## config.mk

```make
export PLATFORM = asap7
export DESIGN_NAME = booth_mult_seq
export DESIGN_NICKNAME = d
export VERILOG_FILES = /design/src/rtl/booth_mult_seq.sv
export SDC_FILE = /design/constraint.sdc
export NUM_CORES = 1
export LEC_CHECK = 0
export BUFFER_PORTS_ARGS = -buffer_cell BUFx2_ASAP7_75t_R
export CAP_MARGIN = 30
export CORE_MARGIN = 1
export CORE_UTILIZATION = 55
export CORNER = BC
export DETAILED_ROUTE_END_ITERATION = 10
export PLACE_DENSITY_LB_ADDON = 0.2
export SLEW_MARGIN = 0
export SYNTH_ARGS = -nofsm -noshare
export SYNTH_HDL_FRONTEND = slang
export SYNTH_SLANG_ARGS = --single-unit
```

## constraint.sdc

```tcl
# times in ps, capacitances in fF
create_clock -name clk -period 420 [get_ports clk]
set_input_delay 42 -clock clk [delete_from_list [all_inputs] [get_ports clk]]
set_output_delay 42 -clock clk [all_outputs]
set_load 1 [all_outputs]
```

## src/rtl/booth_mult_seq.sv

```systemverilog
// Sequential signed 8x8 -> 16 radix-2 Booth multiplier.
// One add/sub plus arithmetic shift per clock, single-cycle done pulse.
module booth_mult_seq (
    input  logic        clk,
    input  logic        rst,
    input  logic        start,
    input  logic [7:0]  multiplicand,
    input  logic [7:0]  multiplier,
    output logic        busy,
    output logic        done,
    output logic [15:0] product
);

    typedef enum logic [1:0] {
        IDLE = 2'd0,
        RUN  = 2'd1,
        DONE = 2'd2
    } state_t;

    state_t      state;
    state_t      state_nx;
    logic [8:0]  a;
    logic [8:0]  m;
    logic [7:0]  q;
    logic        q_1;
    logic [3:0]  cnt;
    logic [8:0]  a_sum;
    logic [8:0]  a_nx;
    logic [7:0]  q_nx;
    logic        last;

    assign last = (cnt == 4'd7);
    assign busy = (state == RUN);
    assign done = (state == DONE);

    // Subtract step adds the 9-bit two's complement of M, so -(-128) fits.
    always_comb begin
        a_sum = a;
        unique case ({q[0], q_1})
            2'b01:   a_sum = a + m;
            2'b10:   a_sum = a + (~m + 9'd1);
            default: a_sum = a;
        endcase
    end

    assign a_nx = {a_sum[8], a_sum[8:1]};
    assign q_nx = {a_sum[0], q[7:1]};

    always_comb begin
        state_nx = state;
        unique case (state)
            IDLE:    state_nx = start ? RUN : IDLE;
            RUN:     state_nx = last ? DONE : RUN;
            DONE:    state_nx = start ? RUN : IDLE;
            default: state_nx = IDLE;
        endcase
    end

    always_ff @(posedge clk or posedge rst) begin
        if (rst) state <= IDLE;
        else     state <= state_nx;
    end

    always_ff @(posedge clk or posedge rst) begin
        if (rst) begin
            a       <= '0;
            m       <= '0;
            q       <= '0;
            q_1     <= 1'b0;
            cnt     <= '0;
            product <= '0;
        end else begin
            unique case (state)
                IDLE, DONE: begin
                    if (start) begin
                        m   <= {multiplicand[7], multiplicand};
                        q   <= multiplier;
                        a   <= '0;
                        q_1 <= 1'b0;
                        cnt <= '0;
                    end
                end
                RUN: begin
                    a   <= a_nx;
                    q   <= q_nx;
                    q_1 <= q[0];
                    cnt <= cnt + 4'd1;
                    if (last) product <= {a_nx[7:0], q_nx};
                end
                default: ;
            endcase
        end
    end

endmodule

```

==> results of run 1 <==
-- area by class of cell --
class / instances / area [um2]
clock buffer: 6 / 0.598
clock inverter: 1 / 0.102
fill: 437 / 29.6
inverter: 43 / 1.91
multi-input combinational: 211 / 23.7
sequential: 47 / 17.8
tap: 66 / 1.92
tie: 47 / 2.06
timing repair buffer: 37 / 2.71
-- metal layers --
metal  routed length (um)  track usage [%]  share of wire, %
M3                    405             16.9                48
M7                      0                0                 0
M2                    334             21.1                40
M5                     30             2.25               3.6
M4                     74             2.00               8.8
M6                      0                0                 0
-- cell usage after synthesis (3+ instances only) --
library cell,instances
NOR3x1_ASAP7_75t_R,4
OR3x1_ASAP7_75t_R,14
AO32x1_ASAP7_75t_R,12
MAJx2_ASAP7_75t_R,5
INVx1_ASAP7_75t_R,41
OA221x2_ASAP7_75t_R,3
OA211x2_ASAP7_75t_R,13
OA21x2_ASAP7_75t_R,22
AO22x1_ASAP7_75t_R,5
AND3x1_ASAP7_75t_R,7
AOI21x1_ASAP7_75t_R,5
AO21x1_ASAP7_75t_R,23
BUFx2_ASAP7_75t_R,14
OR2x2_ASAP7_75t_R,11
XOR2x2_ASAP7_75t_R,7
BUFx3_ASAP7_75t_R,4
DFFASRHQNx1_ASAP7_75t_R,47
AND2x2_ASAP7_75t_R,13
NAND2x1_ASAP7_75t_R,25
OAI21x1_ASAP7_75t_R,4
NOR2x1_ASAP7_75t_R,10
OA31x2_ASAP7_75t_R,3
XNOR2x2_ASAP7_75t_R,9
-- report_power, final --
| group | switching (mW) | total, mW | internal [mW] |
|---|---|---|---|
| logic | 0.395 | 0.853 | 0.457 |
| clock network | 0.0559 | 0.0906 | 0.0347 |
| registers | 0.114 | 0.413 | 0.299 |
| total | 0.565 | 1.36 | 0.791 |
-- layout by cell type (no fill, tap or decap), drive strengths merged, types with 2 or more instances in the layout --
master,netlist,routed
OA211,13,13
AND3,7,7
BUF,20,43
DFFASRHQN,47,47
MAJ,5,5
INV,43,44
XOR2,7,7
AND2,13,13
OAI21,4,4
AOI21,5,5
OA31,3,3
NAND2,25,25
AO32,12,12
TIEHI,1,47
OR3,14,14
OR4,2,2
OA21,22,22
AO22,5,5
XNOR2,10,10
NOR3,4,4
OAI22,2,2
NOR2,10,10
OA221,3,3
OR2,11,11
FA,2,2
OA22,2,2
AO21,23,23
-- sequential cells by signal (all words and copies together), names as in the netlist --
name / count
product: 16
a: 8
m: 8
q: 8
cnt: 4
state: 2
q_1: 1
-- path summary, 6_finish.rpt --
kind	from	to	slack, ps	depth (start not counted)
setup reg to reg	state[0]	product[6]	127	6
min in group asynchronous	rst	cnt[2]	25	3
setup / recovery	state[0]	busy	115	4
hold / removal	multiplicand[3]	m[3]	12	2
max in group asynchronous	rst	m[4]	363	3
hold reg to reg	q[7]	q[6]	47	1
-- through the flow --
step	power, mW	cells	instance area (um2)	hold WS (ps)
finish	1.36	458	50.8	11.6
global route	1.40	458	50.8	8.98
CTS	1.35	458	50.8	10.8
detailed placement	1.27	451	50.1	46.2
global placement	1.26	451	50.1	45.8
floorplan	1.18	368	47.1	43.3
-- cells by family (layout without fill, tap and decap cells) --
group / after synthesis / count (layout)
simple gates: 87 / 87
fa+ha+maj: 7 / 7
flops: 47 / 47
compound gates: 100 / 100
buf+inv: 63 / 87
xor+xnor: 17 / 17
other cells: 1 / 47
-- critical path, delay by kind of cell (launching register included) --
kind                   cells  cell delay, ps
buffers and inverters      3             103
DFF                        1              51
and+or+nand+nor            1              63
==> impl_metrics.ini, run 1 <==
[placement]
dpl.hpwl_um = 625
routability_congestion = 0.550
pre_cts_ws_ps = 134
number_of_port_buffers = 36

[critical_path]
critPathMaxStageDelay_ps = 63
setup.worst_path.end_class = output port
cp-start-kind = flop
critical_path.cell_chain = INVx1, NAND2x1, INVx1, BUFx2
worst_path_max_delay_cell = NAND2x1_ASAP7_75t_R
cp_max_fo = 17
path_class = flop to output port
cell_occurring_most_often_along_the_worst_timing_path = INVx1_ASAP7_75t_R
cp_data_required_time_ps = 378
timing.critical_path.arrival_ps = 263

[clock_tree]
clock_latency_ps = 42
postCtsSetupRepairBufs = 0
cts.reportedPaths.clkPinSlew_ps = 33
cts-buffers-inserted = 5
root_buffer = BUFx2_ASAP7_75t_R
clock_sinks = 47
postCtsResizedCells = 0
clockBufferDepth = 2
cts_tree = built
cts-hold-fix-buffers = 0
max_h_tree_level = 2

[logic_synthesis]
synth.area.top_cells = DFFASRHQNx1_ASAP7_75t_R, OA21x2_ASAP7_75t_R, NAND2x1_ASAP7_75t_R
synth-compound-area-share_pct = 26.4
postSynthAreaPerCell_um2 = 0.140
synthCells = 322
synthesis.yosys.warnings = 1
synth_fa_ha_area_share_pct = 2.36
synth_xor_xnor_area_share_pct = 6.08
largest_family_of_logic_cells_by_synthesized_area = compound AO/OA/AOI/OAI gates
ys_seq_elements = 47
yosysTopAreaCellShare_pct = 39.5
share_of_the_yosys_chip_area_belonging_to_registers_pct = 39.5
synth_async_sr_flop_share_pct = 100
synth_largest_area_cell = DFFASRHQNx1_ASAP7_75t_R
synthDistinctLibCells = 38
post_synth_and_or_nand_nor_area_fraction_pct = 17.7
ys.flop_type = DFFASRHQNx1_ASAP7_75t_R
synth.cell_area_um2 = 45.1

[floorplan]
core_footprint_um2 = 80.4
rows = 33
initial_core_util_pct = 56.1
top_level_ports = 37
die_w_um = 11.1
floorplan.die_area_um2 = 122
fp.dieH_um = 11.1

[route]
finalWirelength_um = 845
ant_nets = 0
drt_first_iter_violations = 123
dr_total_vias = 3157
detailedRoute.firstPassIterationCount = 4
drt-vias-per-instance = 6.89
wl_per_cell_um = 1.84
remaining_drc_errors = 0

[timing]
min_tclk_post_route_ps = 305
finalSetupViolCount = 0
rsz0062_at_grt = no
totalNegativeSetupSlack_ps = 0
post-route-period-util_pct = 72.6
timing.slew.headroom_pct = 66.5
final_max_slew_viol_count = 0
final-hold-violation-count = 0
max_slew.worst_pin.slew_ps = 107
final.setup.worst_slack_ps = 115
worst_clock_skew_ps = 3.95
max_clock_freq_mhz = 3280

[final_layout]
num-nets-final = 413
finalCoreUtilization_pct = 63.2
num_antenna_cells = 0
synthToLayoutAreaGrowth_pct = 12.6
post_route_cells_drive_above_1_share_pct = 34.7

[power_and_ir_drop]
cellLeakagePower_nw = 24.9
power_per_cell_area_nw_per_um2 = 26700
vdd.ir_drop.worst_uv = 5420

[grt]
first_pass_grt_wire_length_um = 1370
grt_overflow = 0
first_global_vias = 2819
grt_start_max_net_pins = 48
grtUsageTotal_pct = 8.63

[run]
cap_violations = 0

[status]
outcome = completed

[hold_path]
hold_path_class = input pin to flop
Power figures use the tool's default switching activity.
==> run 2: changes to the inputs <==
- clock period: 420 -> 320 ps (I/O delays scaled with it)
==> impl_metrics.ini, run 2 (same netlist as run 1, synthesis figures left out) <==
[route]
wl_per_cell_um = 1.74
m3_wirelength_um = 375
ant_nets = 0
drt_first_iter_violations = 73
remaining_drc_errors = 0
drt-vias-per-instance = 6.80
dr_total_vias = 3134
finalWirelength_um = 803
drt-m2-wl_um = 313
detailedRoute.firstPassIterationCount = 4
detailroute.wirelength.m4_um = 75

[critical_path]
r2r.worst_path.cells = 9
internal_reg_to_reg_setup_slack_ps = 52
cp_max_fo = 17
timing.rr.start = a[1]
critical_path.cell_chain = INVx1, NAND2x1, BUFx3, INVx1, BUFx2
cp_data_required_time_ps = 288
critPathMaxStageDelay_ps = 51
cell_occurring_most_often_along_the_worst_timing_path = INVx1_ASAP7_75t_R
reg2reg_to = a[5]
crit_family = buffers and inverters
setup.worst_path.end_class = output port
worst_path_max_delay_cell = DFFASRHQNx1_ASAP7_75t_R
cp-start-kind = flop
timing.critical_path.arrival_ps = 236
cp_num_buf_inv = 4
path_class = flop to output port

[floorplan]
initial_core_util_pct = 56.1
die_w_um = 11.1
top_level_ports = 37
core_footprint_um2 = 80.4
fp.dieH_um = 11.1
rows = 33
floorplan.die_area_um2 = 122

[timing]
finalSetupViolCount = 0
totalNegativeSetupSlack_ps = 0
max_slew.worst_pin.slew_ps = 109
timing.hold.ws_ps = 10.8
final.setup.worst_slack_ps = 51.6
final_max_slew_viol_count = 0
min_tclk_post_route_ps = 268
worst_clock_skew_ps = 4.57
max_clock_freq_mhz = 3730
final-hold-violation-count = 0
post-route-period-util_pct = 83.9
timing.slew.headroom_pct = 66.1
rsz0062_at_grt = no

[final_layout]
finalCoreUtilization_pct = 63.3
final_cells = 461
fin_area_um2 = 50.8
synthToLayoutAreaGrowth_pct = 12.7
max_flop_register = product
final_cell_mix = DFFASRHQNx1_ASAP7_75t_R, TIEHIx1_ASAP7_75t_R, BUFx2_ASAP7_75t_R, INVx1_ASAP7_75t_R, NAND2x1_ASAP7_75t_R
post_route_cells_drive_above_1_share_pct = 35.2
num-nets-final = 416
num_antenna_cells = 0
largest_register_ffs = 16

[hold_path]
hold_path_class = input pin to flop
number_of_cells_traversed_by_the_worst_hold_path = 3
hold_end = q[3]
worst_hold_startpoint = multiplier[3]

[run]
cap_violations = 0

[clock_tree]
clock_latency_ps = 42
cts-buffers-inserted = 5
clock_sinks = 47
cts.reportedPaths.clkPinSlew_ps = 32
cts_tree = built
max_h_tree_level = 2
root_buffer = BUFx2_ASAP7_75t_R
clockBufferDepth = 2
postCtsSetupRepairBufs = 0

[grt]
first_global_vias = 2884
grtUsageTotal_pct = 8.12
first_pass_grt_wire_length_um = 1300
grt_start_max_net_pins = 48
grt_overflow = 0

[power_and_ir_drop]
cellLeakagePower_nw = 24.8
power.total_mw = 1.75
vdd.ir_drop.worst_uv = 7470
power_per_cell_area_nw_per_um2 = 34500

[placement]
number_of_port_buffers = 36
dpl_cell_area_um2 = 50.2
dpl.hpwl_um = 589
dp.cells = 452
pre_cts_ws_ps = 60.7
routability_congestion = 0.561

[status]
outcome = completed
[run 2: cell count changes in the layout (fill, tap and decap cells not counted), sizes merged]
cell,change
BUF,+2
INV,+1
[run 2: what timing repair did]
action	4_1_cts	5_1_grt
hold buffers	0	2
resized for setup	0	0
hold endpoints to repair	0	2
endpoints found under the setup margin	0	0
[run 2: worst max path at each step]
stage / startpoint / endpoint / slack (ps) / depth (start not counted)
after floorplan: a[1] / a[5] / 69 / 9
after global placement: a[1] / a[5] / 63 / 9
after detailed placement: a[1] / a[5] / 61 / 9
after CTS: state[0] / busy / 51 / 5
after global routing: state[0] / busy / 40 / 5
final: state[0] / busy / 52 / 5
[run 2: final cells by class]
type | count | area, um2
tap | 66 | 1.92
tie | 47 | 2.06
sequential | 47 | 17.8
clock inverter | 2 | 0.160
timing repair buffer | 40 | 2.95
clock buffer | 5 | 0.365
inverter | 43 | 1.91
multi-input combinational | 211 | 23.7
fill | 462 | 29.5
[run 2: power breakdown]
group | internal [mW] | switching (mW) | total [mW] | leakage, nW
clock | 0.0254 | 0.0720 | 0.0974 | 0.332
combinational | 0.603 | 0.512 | 1.11 | 18.9
sequential | 0.393 | 0.147 | 0.540 | 5.56
total | 1.02 | 0.731 | 1.75 | 24.8
[run 2: metal layers]
layer	vias to the layer above	part of all wire, %	global-route usage, %
M7	-	0	0
M6	0	0	0
M5	0	4.7	2.63
M4	37	9.3	1.84
M3	191	47	15.8
M2	1710	39	19.5
M1	1196	-	-
[run 2: worst min-delay path, delay by kind of cell]
family          cells  cell delay (ps)
compound gates      2               25
buf+inv             1               10
==> run 3: changes to the inputs <==
- ABC_AREA: unset -> 1
- clock period: 320 -> 262 ps (I/O delays scaled with it)
==> impl_metrics.ini, run 3 <==
[status]
outcome = completed

[route]
drt_first_iter_violations = 41
finalWirelength_um = 772
ant_nets = 0
drt-vias-per-instance = 6.13
remaining_drc_errors = 0
dr_total_vias = 3110
detailedRoute.firstPassIterationCount = 4
wl_per_cell_um = 1.52

[logic_synthesis]
synth.cell_area_um2 = 46.6
synthesis.yosys.warnings = 1
synth_largest_area_cell = DFFASRHQNx1_ASAP7_75t_R
share_of_the_yosys_chip_area_belonging_to_registers_pct = 38.3
synthDistinctLibCells = 34
synth_async_sr_flop_share_pct = 100
synth.area.top_cells = DFFASRHQNx1_ASAP7_75t_R, OAI21x1_ASAP7_75t_R, NAND2x1_ASAP7_75t_R
ys_seq_elements = 47
ys_top_cells_by_count = INVx1_ASAP7_75t_R, DFFASRHQNx1_ASAP7_75t_R, NAND2x1_ASAP7_75t_R
synthCells = 344
postSynthAreaPerCell_um2 = 0.135
ys.flop_type = DFFASRHQNx1_ASAP7_75t_R
synth_most_common_cell = INVx1_ASAP7_75t_R
yosysTopAreaCellShare_pct = 38.3

[placement]
number_of_port_buffers = 36
routability_congestion = 0.546
dpl.hpwl_um = 617

[timing]
min_tclk_post_route_ps = 227
finalSetupViolCount = 0
final_max_slew_viol_count = 0
totalNegativeSetupSlack_ps = 0
timing.slew.headroom_pct = 59.7
rsz0062_at_grt = no
post-route-period-util_pct = 86.7
max_clock_freq_mhz = 4400
max_slew.worst_pin.slew_ps = 129
worst_clock_skew_ps = 4.52
final-hold-violation-count = 0

[critical_path]
cp_data_required_time_ps = 291
cell_occurring_most_often_along_the_worst_timing_path = OAI21x1_ASAP7_75t_R
path_class = flop to flop
internal_reg_to_reg_setup_slack_ps = 35
critical_path.cell_chain = INVx1, FAx1, INVx1, NOR2x1, OAI21x1, OAI21x1, AND2x2, OAI21x1, OAI21x1, NAND2x1
setup.worst_path.end_class = flop
crit_family = flip-flops
timing.critical_path.arrival_ps = 256
worst_path_max_delay_cell = DFFASRHQNx1_ASAP7_75t_R
cp_num_buf_inv = 2
critPathMaxStageDelay_ps = 61
cp_max_fo = 5
cp-start-kind = flop

[clock_tree]
clock_sinks = 47
cts-hold-fix-buffers = 14
root_buffer = BUFx2_ASAP7_75t_R
clockBufferDepth = 2
postCtsSetupRepairBufs = 0
postCtsResizedCells = 0
cts_tree = built
max_h_tree_level = 2
cts-buffers-inserted = 5
clock_latency_ps = 42
cts.reportedPaths.clkPinSlew_ps = 29

[grt]
global_route_m4_utilization_pct = 2.11
grt_start_max_net_pins = 27
global_route.usage.m3_pct = 16.6
grt_busiest_layer = M2
grt_overflow = 0
grtUsageTotal_pct = 8.07
first_pass_grt_wire_length_um = 1330
first_global_vias = 2911
use_m2_pct = 18.4

[final_layout]
num-fill-cells = 451
final_cell_mix = BUFx2_ASAP7_75t_R, INVx1_ASAP7_75t_R, DFFASRHQNx1_ASAP7_75t_R, TIEHIx1_ASAP7_75t_R, NAND2x1_ASAP7_75t_R
final_common_cell = BUFx2_ASAP7_75t_R
largest_register_ffs = 16
num-nets-final = 462
num_antenna_cells = 0
max_flop_register = product
synthToLayoutAreaGrowth_pct = 15.6
post_route_cells_drive_above_1_share_pct = 25.4

[hold_path]
hold_path_class = input pin to flop

[power_and_ir_drop]
internal-power_mw = 1.11
vdd.ir_drop.worst_uv = 10700
netSwitchingPower_mw = 1.10
power.share.switching_pct = 49.6
seq_power_share_pct = 26.5
cellLeakagePower_nw = 25.9
power.total_mw = 2.21
share_comb_of_total_power_pct = 68.2
power_per_cell_area_nw_per_um2 = 41000
clock_network_fraction_of_design_power_pct = 5.4

[floorplan]
core_footprint_um2 = 81.3
fp.dieH_um = 11.2
die_w_um = 11.2
top_level_ports = 37
rows = 33
floorplan.die_area_um2 = 125
initial_core_util_pct = 57.3

[run]
cap_violations = 0
==> run 3: worst paths after layout <==
kind	from	to	cells past startpoint
max reg2reg	m[1]	product[13]	10
min reg2reg	product[15]	product[15]	1
min in group asynchronous	rst	product[14]	2
max	m[1]	product[13]	10
min	multiplicand[5]	m[5]	3
max in group asynchronous	rst	a[4]	3
==> run 3: cell families after synthesis <==
kind of cell | Yosys count | synth area share (%)
buffers and inverters | 70 | 8.74
AO/OA/AOI/OAI | 100 | 24.0
AND/OR/NAND/NOR | 107 | 22.2
flip-flops | 47 | 38.3
other | 1 | 0.0939
adder cells (fa/ha/maj) | 3 | 1.16
XOR/XNOR | 16 | 5.51
==> run 3: layout make-up <==
type | instances | area [um2] | share of cell area (%)
well taps | 66 | 1.92 | 3.57
inverters | 59 | 2.68 | 4.98
multi-input cells | 226 | 24.6 | 45.8
tie cells | 47 | 2.06 | 3.82
repair buffers | 55 | 4.20 | 7.80
clock buffers | 5 | 0.365 | 0.677
flip-flops and latches | 47 | 17.8 | 33.1
clock inverters | 2 | 0.160 | 0.298
==> run 3: tightest hold or removal path, delay by kind of cell <==
| kind | cells | cell delay, ps |
|---|---|---|
| buf+inv | 2 | 22 |
| compound gates | 1 | 14 |
==> run 3: power groups by stage <==
| stage | clock, mW | sequential (mW) | combinational [mW] |
|---|---|---|---|
| after global placement | 0 | 0.591 | 1.49 |
| after CTS | 0.120 | 0.586 | 1.51 |
| final | 0.118 | 0.585 | 1.51 |
| after detailed placement | 0 | 0.594 | 1.50 |
| after floorplan | 0 | 0.562 | 1.40 |
| after global routing | 0.126 | 0.596 | 1.58 |
==> run 3: per-stage QoR <==
step | hold WS [ps] | util, % | area, um2 | instances | setup WS (ps)
2_1_floorplan | 29.1 | - | 48.6 | 390 | 48.4
3_3_place_gp | 37.9 | 64.3 | 52.3 | 486 | 41.4
3_5_place_dp | 38.2 | 64.3 | 52.3 | 486 | 38.2
4_1_cts | 5.21 | 66.2 | 53.8 | 507 | 33.3
5_1_grt | 3.63 | 66.2 | 53.8 | 507 | 23.4
6_report | 5.96 | 66.2 | 53.8 | 507 | 34.8
==> run 3: per-layer routing <==
metal  share of wire [%]  wire, um  vias to the layer above
M7                     0         0                        -
M6                     0         0                        0
M5                   3.9        30                        0
M4                   8.5        66                       30
M3                    49       380                      150
M2                    38       295                     1692
M1                     -         -                     1238
